--- src/rtl/conv_compute_ctrl.sv ---
// Convolution sequencer: walks output windows and kernel taps, drives X/W read addresses and MAC strobes.
// Optional cycle counter enabled by defining CONV_CTRL_PERF_EN.
module conv_compute_ctrl #(
  parameter int R         = 9,
  parameter int C         = 8,
  parameter int MAXK      = 4,
  parameter int DRAIN_CYC = 4,
  localparam int K_BITS      = $clog2(MAXK+1),
  localparam int X_ADDR_BITS = $clog2(R*C),
  localparam int W_ADDR_BITS = $clog2(MAXK*MAXK)
) (
  input  logic                   clk,
  input  logic                   reset,
  input  logic                   inputs_loaded,
  input  logic [K_BITS-1:0]      K,
  input  logic                   out_ready,
  output logic [X_ADDR_BITS-1:0] X_read_addr,
  output logic [W_ADDR_BITS-1:0] W_read_addr,
  output logic                   mac_valid,
  output logic                   mac_first,
  output logic                   mac_last,
  output logic                   compute_finished,
  output logic [31:0]            perf_cycles
);

  localparam int I_BITS = $clog2(R+1);
  localparam int J_BITS = $clog2(C+1);
  localparam int D_BITS = $clog2(DRAIN_CYC+1);

  typedef enum logic [1:0] {IDLE, RUN, DRAIN, DONE} state_t;
  state_t state, state_nx;

  logic [I_BITS-1:0] i_q;
  logic [J_BITS-1:0] j_q;
  logic [K_BITS-1:0] m_q, n_q;
  logic [D_BITS-1:0] d_q;

  // [0]: tap issued last cycle (address now on the bus), [1]: memory data valid
  logic [1:0] vld_pipe, first_pipe, last_pipe;

  logic                   k_ok, win_start, issue, tap_last, job_last;
  logic [K_BITS-1:0]      k_last;
  logic [I_BITS-1:0]      or_last;
  logic [J_BITS-1:0]      oc_last;
  logic [X_ADDR_BITS-1:0] x_row, x_nx;
  logic [W_ADDR_BITS-1:0] w_nx;

  // K>MAXK would index past the W memory, so it is rejected alongside the grid limits
  assign k_ok      = (K != '0) && (int'(K) <= R) && (int'(K) <= C) && (int'(K) <= MAXK);
  assign k_last    = K - K_BITS'(1);
  assign or_last   = I_BITS'(R - int'(K));
  assign oc_last   = J_BITS'(C - int'(K));
  assign win_start = (m_q == '0) && (n_q == '0);
  assign issue     = (state == RUN) && (!win_start || out_ready);
  assign tap_last  = (m_q == k_last) && (n_q == k_last);
  assign job_last  = tap_last && (i_q == or_last) && (j_q == oc_last);

  assign x_row = X_ADDR_BITS'(i_q) + X_ADDR_BITS'(m_q);
  assign x_nx  = x_row * X_ADDR_BITS'(C) + X_ADDR_BITS'(j_q) + X_ADDR_BITS'(n_q);
  assign w_nx  = W_ADDR_BITS'(m_q) * W_ADDR_BITS'(K) + W_ADDR_BITS'(n_q);

  always_comb begin
    state_nx = state;
    unique case (state)
      IDLE:    if (inputs_loaded) state_nx = k_ok ? RUN : DONE;
      RUN:     if (issue && job_last) state_nx = DRAIN;
      DRAIN:   if (d_q == D_BITS'(DRAIN_CYC-1)) state_nx = DONE;
      DONE:    state_nx = IDLE;
      default: state_nx = IDLE;
    endcase
  end

  always_ff @(posedge clk) begin
    if (reset) begin
      state       <= IDLE;
      i_q         <= '0;
      j_q         <= '0;
      m_q         <= '0;
      n_q         <= '0;
      d_q         <= '0;
      X_read_addr <= '0;
      W_read_addr <= '0;
      vld_pipe    <= '0;
      first_pipe  <= '0;
      last_pipe   <= '0;
    end else begin
      state      <= state_nx;
      vld_pipe   <= {vld_pipe[0],   issue};
      first_pipe <= {first_pipe[0], issue && win_start};
      last_pipe  <= {last_pipe[0],  issue && tap_last};
      d_q        <= (state == DRAIN) ? d_q + D_BITS'(1) : '0;
      if (state == IDLE && inputs_loaded) begin
        i_q <= '0;
        j_q <= '0;
        m_q <= '0;
        n_q <= '0;
      end else if (issue) begin
        X_read_addr <= x_nx;
        W_read_addr <= w_nx;
        if (n_q == k_last) begin
          n_q <= '0;
          if (m_q == k_last) begin
            m_q <= '0;
            if (j_q == oc_last) begin
              j_q <= '0;
              i_q <= (i_q == or_last) ? '0 : i_q + I_BITS'(1);
            end else begin
              j_q <= j_q + J_BITS'(1);
            end
          end else begin
            m_q <= m_q + K_BITS'(1);
          end
        end else begin
          n_q <= n_q + K_BITS'(1);
        end
      end
    end
  end

  assign mac_valid        = vld_pipe[1];
  assign mac_first        = first_pipe[1];
  assign mac_last         = last_pipe[1];
  assign compute_finished = (state == DONE);

`ifdef CONV_CTRL_PERF_EN
  logic [31:0] perf_q;
  // Stall cycles count too; the value survives into IDLE for software to read
  always_ff @(posedge clk) begin
    if (reset)                               perf_q <= '0;
    else if (state == IDLE && inputs_loaded) perf_q <= '0;
    else if (state != IDLE)                  perf_q <= perf_q + 32'd1;
  end
  assign perf_cycles = perf_q;
`else
  assign perf_cycles = '0;
`endif

endmodule

--- config.mk ---
export PLATFORM = asap7
export DESIGN_NAME = conv_compute_ctrl
export DESIGN_NICKNAME = d
export VERILOG_FILES = /design/src/rtl/conv_compute_ctrl.sv
export SDC_FILE = /design/constraint.sdc
export NUM_CORES = 1
export LEC_CHECK = 0
export ABC_AREA = 1
export BUFFER_PORTS_ARGS = -buffer_cell BUFx3_ASAP7_75t_R
export CORE_AREA = 1 1 9.8 10
export CORNER = TC
export CTS_CLUSTER_DIAMETER = 40
export DETAILED_ROUTE_END_ITERATION = 12
export DIE_AREA = 0 0 10.8 11
export PLACE_DENSITY = 0.72
export SKIP_LAST_GASP = 1
export SYNTH_ARGS = -nofsm -noshare
export SYNTH_HDL_FRONTEND = slang
export SYNTH_SLANG_ARGS = --single-unit
--- constraint.sdc ---
# times in ps, capacitances in fF
create_clock -name clk -period 440 [get_ports clk]
set_input_delay 44 -clock clk [delete_from_list [all_inputs] [get_ports clk]]
set_output_delay 44 -clock clk [all_outputs]
set_load 1 [all_outputs]
==> results of run 1 <==
[per-layer routing]
| layer | global-route usage (%) | vias to the layer above | routed length [µm] |
|---|---|---|---|
| M3 | 12.91 | 112 | 292 |
| M1 | - | 931 | - |
| M2 | 14.12 | 1259 | 227 |
| M4 | 2.382 | 33 | 53 |
| M6 | 0 | 0 | 0 |
| M5 | 2.519 | 0 | 29 |
| M7 | 0 | - | 0 |
[layout make-up]
class | count | area share (%)
multi-input cells | 185 | 51.69
inverters | 45 | 4.913
well taps | 66 | 4.699
flip-flops and latches | 36 | 25.63
tie cells | 32 | 3.418
clock inverters | 1 | 0.1780
repair buffers | 33 | 7.013
clock buffers | 7 | 2.456
[registers in the layout, summed over array words and instances, names as in the netlist]
register,count
X_read_addr,7
m_q,3
j_q,4
n_q,3
last_pipe,2
i_q,4
W_read_addr,4
state,2
vld_pipe,2
first_pipe,2
d_q,3
[worst max-delay path, cell delays in order (launching register included)]
cell	delay, ps
DFFHQNx1	77
NOR2x1	27
FAx1	63
FAx1	55
INVx1	19
FAx1	22
XOR2x2	39
XNOR2x2	35
XNOR2x2	28
OA21x2	20
[where the power goes]
part	internal (W)	switching, W
Combinational	0.0000526	0.0000555
Sequential	0.000120	0.00000763
Clock	0.0000445	0.0000360
Total	0.000217	0.0000991
[logic make-up after synthesis]
kind of cell    Yosys count
flops                    36
simple gates             93
xor+xnor                 30
other cells               1
fa+ha+maj                 8
compound gates           54
buf+inv                  88
[metrics by stage]
stage | total power (W) | instances
2_1_floorplan | 0.0002237 | 341
3_3_place_gp | 0.0002398 | 396
3_5_place_dp | 0.0002409 | 396
4_1_cts | 0.0003179 | 404
5_1_grt | 0.0003270 | 405
6_report | 0.0003163 | 405
[cells in the mapped netlist]
cell	count	area share, %
AND3x1	10	2.4
NAND2x2	1	0.39
BUFx2	38	7.4
AOI21x1	10	3.1
NAND3x1	2	0.86
OR2x2	2	0.47
BUFx4f	1	0.31
AO22x1	1	0.35
INVx3	1	0.20
OR4x1	1	0.27
OA21x2	28	7.7
XNOR2x2	6	2.6
BUFx6f	4	1.6
OAI21x1	9	2.8
NAND2x1	21	4.9
FAx1	8	4.4
AND2x2	15	3.5
DFFHQNx1	36	28
NAND3x2	1	0.78
AND2x4	1	0.39
NOR2x1	26	6.1
INVx1	43	5.1
AO21x1	5	1.2
INVx2	1	0.16
AND4x1	2	0.55
TIELOx1	1	0.12
NOR2x2	2	0.78
XOR2x2	24	10
NOR3x2	1	0.78
OA211x2	1	0.31
OR3x1	8	1.9
[worst paths after layout]
kind                                       end  slack (ps)  depth (start not counted)         start
worst max-delay path            W_read_addr[3]          48                          9        m_q[1]
worst min-delay path                  state[1]          16                          3         reset
worst min register to register    last_pipe[1]          45                          1  last_pipe[0]
worst max register to register  W_read_addr[3]          48                          9        m_q[1]
[what timing repair did]
action | CTS | global route
setup buffers | 0 | 0
endpoints found under the setup margin | 0 | 0
hold endpoints to repair | 0 | 1
hold buffers | 0 | 1
==> run summary, run 1 <==
Worst Tran Pin Value: 104.0 ps
Drt initial violations: 32
N_diodes: 0
Adder-cell share of the synthesized area: 4.390%
# setup viols final: 0
Max-slew violations: 0
FF+latch count, synth: 36
Clk sink count: 36
Pwr dens: 7723 nW/µm²
Min Tclk post-route: 391.6 ps
Pleak: 38.21 nW
Vias in the first global route: 2221
Io pins: 54
Mapped Cells: 310
Syn Std Cell Area: 37.19 µm²
Commonest cells after routing, fill and taps aside: INVx1, DFFHQNx1, TIELOx1, BUFx3, OA21x2
Yosys Warn Count: 1
Chip width: 10.80 µm
RSZ-0062 raised after global routing: false
Cell area after layout: 40.96 µm²
Yosys cell types: 31
H-tree depth: 2
Final wirelength: 603 µm
Sequential element share of the synthesized area: 28.22%
Row cnt: 33
CTS clock-pin slew for the worst setup and hold paths: 38 ps
MaxCap Viol Count: 0
DRC Markers: 0
Crit Path Max Fanout: 5
Longest Clk Path Bufs: 2
Dpl cell area: 39.80 µm²
Most common cell after layout, fill and taps aside: INVx1
Area delta synth->final: 10.11%
Core area: 77.94 µm²
Worst skew pair latency: 54 ps
CTS tree: built
Final nets: 353
Wire per inst: 1.489 µm
Initial Utilization: 47.72%
Tot GR Track Use: 6.532%
Flip-flop and latch area: 10.50 µm²
WP data required: 486 ps
Synth Area per Inst: 0.1200 µm²
I/O Buffers: 21
Final ANT Viol Nets: 0
First-pass GRT wire length: 1000 µm
Peak VDD IR: 2.032 mV
CP Data Arrival Time: 438 ps
Simple-Gate Fraction of Synth Area: 24.11%
CTS buffer count: 5
Root Buffer: BUFx2
Die Ht: 11 µm
Min Hold Slack: 16.41 ps
Headroom to the max-slew limit: 67.49%
Share of layout cells above drive strength 1: 36.87%
XOR/XNOR share of the synthesized area: 12.94%
Full die area: 118.8 µm²
Post-DP HPWL: 498 µm
Crit Path Class: register to register
Multi-input gate area: 21.17 µm²
Worst Hold Class: input port to register
Worst Setup Slack, final: 48.44 ps
# fillers: 433
GRT overflow: 0
Final Cycle Share: 88.99%
Post-CTS sizing: 0
Largest family of logic cells by synthesized area: simple AND/OR/NAND/NOR gates
DRT Pass-1 Iters: 2
TNS Setup: 0 ps
Skew final: 4.843 ps
Avg Vias per Cell: 5.765
Compound-cell area share of the yosys netlist: 15.48%
Via count: 2335
Placement Setup Slack: 43.27 ps
RD Place Congestion: 0.5382
Fmax: 2554 MHz
CP endpoint kind: register
Crit path launch type: register
Largest net degree at the start of global routing: 14
Fin util: 52.54%
Hold Violations, Final: 0
Status: completed
Note: power is estimated with default switching activity, not from simulation.
==> run 2, diff against run 1 <==
--- a/config.mk
+++ b/config.mk
@@ -12,6 +12,7 @@
 export CTS_CLUSTER_DIAMETER = 40
 export DETAILED_ROUTE_END_ITERATION = 12
 export DIE_AREA = 0 0 10.8 11
+export MAX_ROUTING_LAYER = M5
 export PLACE_DENSITY = 0.72
 export SKIP_LAST_GASP = 1
 export SYNTH_ARGS = -nofsm -noshare
==> run 2 against run 1 <==
Die area unchanged. Sequential cell count unchanged. Global-route usage increased by 2.1 points. Worst hold slack improved by 0.79 ps. Via count decreased by 2.4%. Worst setup slack improved by 0.92 ps.
==> run summary, run 2 (synthesis gave the netlist of run 1 again) <==
Hold Violations, Final: 0 (unchanged)
Longest Clk Path Bufs: 2 (unchanged)
Pleak: 38.21 nW (unchanged)
Most common cell after layout, fill and taps aside: INVx1
Final Cycle Share: 88.78% (-0.21 points)
Worst Hold Class: input port to register
Via count: 2279 (-2.4%)
Placement Setup Slack: 44.76 ps (+1.490 ps)
Max-slew violations: 0 (unchanged)
TNS Setup: 0 ps (unchanged)
Worst Tran Pin Value: 100.9 ps (-3.088 ps)
Fin util: 52.54% (unchanged)
Fmax: 2560 MHz (+0.24%)
Headroom to the max-slew limit: 68.45% (+0.97 points)
Crit Path Max Fanout: 5 (unchanged)
Avg Vias per Cell: 5.627 (-2.4%)
Skew final: 4.939 ps (+0.09602 ps)
Post-DP HPWL: 502.4 µm (+0.88%)
Peak VDD IR: 1.891 mV (-7.0%)
Post-CTS Hold Fix Bufs: 0 (unchanged)
Largest net degree at the start of global routing: 14 (unchanged)
WL M2: 234 µm (+3.1%)
Most flops, register: X_read_addr
Routed wl M4: 43 µm (-19%)
Initial Utilization: 47.72% (unchanged)
WP data required: 486 ps (about the same)
DRT Pass-1 Iters: 2 (unchanged)
Post-CTS sizing: 0 (unchanged)
Share of layout cells above drive strength 1: 36.87% (unchanged)
H-tree depth: 2 (unchanged)
CP Data Arrival Time: 437 ps (about the same)
RD Place Congestion: 0.5694 (+5.8%)
Worst skew pair latency: 54 ps (about the same)
Drt initial violations: 63 (+97%)
CP endpoint kind: register
DRC Markers: 0 (unchanged)
Crit path launch type: register
CTS clock-pin slew for the worst setup and hold paths: 38 ps (about the same)
Io pins: 54 (unchanged)
# setup viols final: 0 (unchanged)
N_diodes: 0 (unchanged)
Worst Setup Slack, final: 49.37 ps (+0.9224 ps)
M3 WL post-DR: 295 µm (+1.0%)
Row cnt: 33 (unchanged)
Wire per inst: 1.477 µm (-0.83%)
Clk sink count: 36 (unchanged)
Pwr dens: 7713 nW/µm² (-0.12%)
RSZ-0062 raised after global routing: false
Die Ht: 11 µm (unchanged)
CTS buffer count: 5 (unchanged)
GRT overflow: 0 (unchanged)
Status: completed
Final ANT Viol Nets: 0 (unchanged)
Core area: 77.94 µm² (unchanged)
Max FFs per register: 7 (unchanged)
Tot GR Track Use: 8.676% (+2.1 points)
Vias in the first global route: 2252 (+1.4%)
First-pass GRT wire length: 1015 µm (+1.5%)
Area delta synth->final: 10.11% (unchanged)
CTS tree: built
Commonest cells after routing, fill and taps aside: INVx1, DFFHQNx1, TIELOx1, BUFx3, OA21x2
Min Tclk post-route: 390.6 ps (-0.9224 ps)
Min Hold Slack: 17.20 ps (+0.7939 ps)
Final nets: 353 (unchanged)
Root Buffer: BUFx2
Crit Path Class: register to register
I/O Buffers: 21 (unchanged)
Final wirelength: 598 µm (-0.83%)
Full die area: 118.8 µm² (unchanged)
MaxCap Viol Count: 0 (unchanged)
Chip width: 10.80 µm (unchanged)
Post-CTS Setup Repair Bufs: 0 (unchanged)
==> run 2: cell counts in the layout (fill, tap and decap cells not counted) <==
Identical to the previous run, type by type.
==> run 2: where the power goes <==
group | total (W) | switching [W] | internal (W) | leakage (nW)
combinational | 0.000108 | 0.0000553 | 0.0000526 | 28.8
clock | 0.0000803 | 0.0000358 | 0.0000445 | 1.44
sequential | 0.000128 | 0.00000758 | 0.000120 | 7.94
total | 0.000316 | 0.0000987 | 0.000217 | 38.2
==> run 2: layout make-up <==
type	instances	area (µm²)
fillers	440	36.99
multi-input cells	185	21.17
flip-flops and latches	36	10.50
repair buffers	33	2.872
inverters	45	2.012
well taps	66	1.925
tie cells	32	1.400
clock buffers	7	1.006
clock inverters	1	0.07290
==> run 2: per-stage QoR <==
stage,instances,cell area (µm²),total power [W]
3_3_place_gp,396,39.80,0.0002398
3_5_place_dp,396,39.80,0.0002410
5_1_grt,405,40.96,0.0003278
2_1_floorplan,341,38.55,0.0002237
4_1_cts,404,40.88,0.0003178
6_report,405,40.96,0.0003159
==> run 2: worst paths after layout <==
path                              startpoint             end  slack (ps)  cells past startpoint
worst min register to register  last_pipe[0]    last_pipe[1]          45                      1
worst max register to register        m_q[1]  W_read_addr[3]          49                      9
worst min-delay path                   reset        state[1]          17                      3
worst max-delay path                  m_q[1]  W_read_addr[3]          49                      9
==> run 2: critical path: stages, from the launching register on <==
cell	delay (ps)
DFFHQNx1	77
NOR2x1	26
FAx1	62
FAx1	54
INVx1	20
FAx1	22
XOR2x2	39
XNOR2x2	35
XNOR2x2	28
OA21x2	20
==> run 2: metal layers <==
layer	global-route usage, %	part of all wire, %
M3	13.14	49
M4	2.067	7.2
M6	-	0
M2	14.99	39
M5	2.344	4.2
M7	-	0
==> run 3, diff against run 2 <==
--- a/config.mk
+++ b/config.mk
@@ -5,13 +5,12 @@
 export SDC_FILE = /design/constraint.sdc
 export NUM_CORES = 1
 export LEC_CHECK = 0
-export ABC_AREA = 1
 export BUFFER_PORTS_ARGS = -buffer_cell BUFx3_ASAP7_75t_R
-export CORE_AREA = 1 1 9.8 10
+export CORE_AREA = 1 1 9.9 10.1
 export CORNER = TC
 export CTS_CLUSTER_DIAMETER = 40
 export DETAILED_ROUTE_END_ITERATION = 12
-export DIE_AREA = 0 0 10.8 11
+export DIE_AREA = 0 0 10.9 11.1
 export MAX_ROUTING_LAYER = M5
 export PLACE_DENSITY = 0.72
 export SKIP_LAST_GASP = 1
==> run 3 against run 2 <==
Sequential cell count stayed put. Sequential share of layout area grew 0.66 points. Synthesized cell count up 0.32%. Largest cell class unchanged. Via count is 5.9% higher. Largest power group unchanged. Critical path depth unchanged. Worst hold slack got worse by 9.4 ps.
==> run summary, run 3 <==
Status: completed
TNS Setup: 0 ps (unchanged)
Pwr dens: 4868 nW/µm² (-37%)
Fin util: 50.59% (-2.0 points)
Skew final: 5.022 ps (+0.08215 ps)
Die Ht: 11.10 µm (+0.91%)
H-tree depth: 2 (unchanged)
Peak VDD IR: 1.218 mV (-36%)
RD Place Congestion: 0.5551 (-2.5%)
Wire per inst: 1.620 µm (+9.7%)
Syn Std Cell Area: 38.01 µm² (+2.2%)
First-pass GRT wire length: 1043 µm (+2.8%)
Placement Setup Slack: 49.12 ps (+4.362 ps)
XOR/XNOR share of the synthesized area: 10.63% (-2.3 points)
CTS buffer count: 5 (unchanged)
Final nets: 340 (-3.7%)
Worst reg-to-reg setup slack: 51 ps (about the same)
GRT overflow: 0 (unchanged)
Share of layout cells above drive strength 1: 33.74% (-3.1 points)
RSZ-0062 raised after global routing: false
Top cell type's share of synthesized area: 27.62% (-0.61 points)
Longest Clk Path Bufs: 2 (unchanged)
Post-CTS Hold Fix Bufs: 0 (unchanged)
CP endpoint kind: register
N_diodes: 0 (unchanged)
Most flops, register: X_read_addr
GR Util M3: 12.33% (-0.81 points)
Simple-Gate Fraction of Synth Area: 24.05% (-0.058 points)
MaxCap Viol Count: 0 (unchanged)
# setup viols final: 0 (unchanged)
Fmax: 2569 MHz (+0.34%)
Worst skew pair latency: 53 ps (about the same)
Max FFs per register: 7 (unchanged)
Chip width: 10.90 µm (+0.93%)
DRT Pass-1 Iters: 4 (+2)
Min Tclk post-route: 389.3 ps (-1.317 ps)
Commonest cells after routing, fill and taps aside: DFFHQNx1, INVx1, TIELOx1
Crit Path Class: register to register
Post-CTS sizing: 0 (unchanged)
Final wirelength: 635 µm (+6.2%)
Dpl cell area: 39.21 µm² (-1.5%)
Mapped Cells: 311 (+0.32%)
Crit Path Max Fanout: 5 (unchanged)
Most frequent cells after synthesis: BUFx2, DFFHQNx1, INVx1
Synth Area per Inst: 0.1222 µm² (+1.9%)
Grt M4 use: 1.675% (-0.39 points)
Core area: 78.91 µm² (+1.2%)
Yosys Warn Count: 1 (unchanged)
M2 usage: 15.91% (+0.93 points)
Io pins: 54 (unchanged)
Adder-cell share of the synthesized area: 4.296% (-0.094 points)
Headroom to the max-slew limit: 65.50% (-3.0 points)
Root Buffer: BUFx2
CP Data Arrival Time: 434 ps (-3 ps)
Largest net degree at the start of global routing: 20 (+6)
Post-CTS Setup Repair Bufs: 0 (unchanged)
I/O Buffers: 21 (unchanged)
Final Cycle Share: 88.48% (-0.30 points)
Full die area: 121.0 µm² (+1.8%)
Tot GR Track Use: 8.609% (-0.067 points)
Vias in the first global route: 2243 (-0.40%)
Avg Vias per Cell: 6.158 (+9.4%)
Row cnt: 33 (unchanged)
Min Hold Slack: 7.821 ps (-9.383 ps)
FF+latch count, synth: 36 (unchanged)
Max-slew violations: 0 (unchanged)
Hold Violations, Final: 0 (unchanged)
Ys async rst share: 0% (unchanged)
Primary FF master, synth: DFFHQNx1
Largest area contributor in the netlist: DFFHQNx1
Cell area after layout: 39.92 µm² (-2.5%)
Drt initial violations: 57 (-9.5%)
WP data required: 485 ps (about the same)
CTS tree: built
Post-DP HPWL: 505.7 µm (+0.66%)
Top cells by area, synth: DFFHQNx1, BUFx2, XNOR2x2
Worst Setup Slack, final: 50.68 ps (+1.317 ps)
Final ANT Viol Nets: 0 (unchanged)
Worst Tran Pin Value: 110.4 ps (+9.457 ps)
Clk sink count: 36 (unchanged)
Largest family of logic cells by synthesized area: simple AND/OR/NAND/NOR gates
CTS clock-pin slew for the worst setup and hold paths: 36 ps (-2 ps)
DRC Markers: 0 (unchanged)
Worst Hold Class: input port to register
Yosys cell types: 36 (+16%)
Compound-cell area share of the yosys netlist: 16.80% (+1.3 points)
Area delta synth->final: 5.025%
Top-count cell post-synth: BUFx2
# fillers: 439 (-0.23%)
Pleak: 36.62 nW (-4.2%)
Initial Utilization: 48.17% (+0.45 points)
Via count: 2414 (+5.9%)
Crit path launch type: register
Sequential element share of the synthesized area: 27.62% (-0.61 points)
GRT Max-Usage Layer: M2
run 3: cell count changes in the layout (fill, tap and decap cells not counted), sizes merged, moves of 9 or more:
cell	delta
NOR2	-9
OA21	-14
XOR2	-15
XNOR2	+10
OA211	+12
NAND2	-15
run 3: final timing paths:
kind | depth (start not counted) | end | start
max | 9 | W_read_addr[3] | m_q[2]
min | 2 | first_pipe[1] | reset
max reg2reg | 9 | W_read_addr[3] | m_q[2]
min reg2reg | 1 | first_pipe[1] | first_pipe[0]
run 3: cell type report:
class                           count  area [µm²]  area share (%)
Inverter                           39       1.823           4.565
Multi-Input combinational cell    184       21.20           53.10
Clock inverter                      1     0.07290          0.1826
Sequential cell                    36       10.50           26.30
Tie cell                           32       1.400           3.506
Clock buffer                        7      0.6415           1.607
Timing Repair Buffer               27       2.362           5.917
Tap cell                           66       1.925           4.821
run 3: report_power, final:
group          internal, W  leakage [nW]   total, W  switching [W]
Combinational    0.0000154          27.9  0.0000352      0.0000197
Sequential        0.000101          7.93   0.000102     0.00000188
Clock            0.0000242         0.793  0.0000567      0.0000325
Total             0.000140          36.6   0.000194      0.0000541
run 3: stage by stage:
stage	power, W	instances
after floorplan	0.0001417	342
after global placement	0.0001417	384
after detailed placement	0.0001419	384
after CTS	0.0001955	392
after global routing	0.0002005	392
final	0.0001943	392
run 3: kinds of logic after synthesis:
family                     after synthesis
other                                    1
and+or+nand+nor                         96
buffers and inverters                   90
DFF                                     36
xor gates and xnor gates                25
AOI/OAI and AO/OA                       55
adders and majority gates                8
run 3: worst max-delay path, stage by stage, from the launching register on:
cell and delay, ps:
DFFHQNx1 74, INVx1 31, AND2x2 28, FAx1 54, FAx1 52, INVx1 20
FAx1 27, XNOR2x2 42, XNOR2x2 28, OA211x2 24
run 3: routing by layer:
layer | share of wire (%) | wire, µm | up-vias
M7 | 0 | 0 | -
M6 | 0 | 0 | 0
M5 | 4.3 | 27 | 0
M4 | 7.6 | 48 | 37
M3 | 46 | 291 | 139
M2 | 42 | 267 | 1272
M1 | - | - | 966
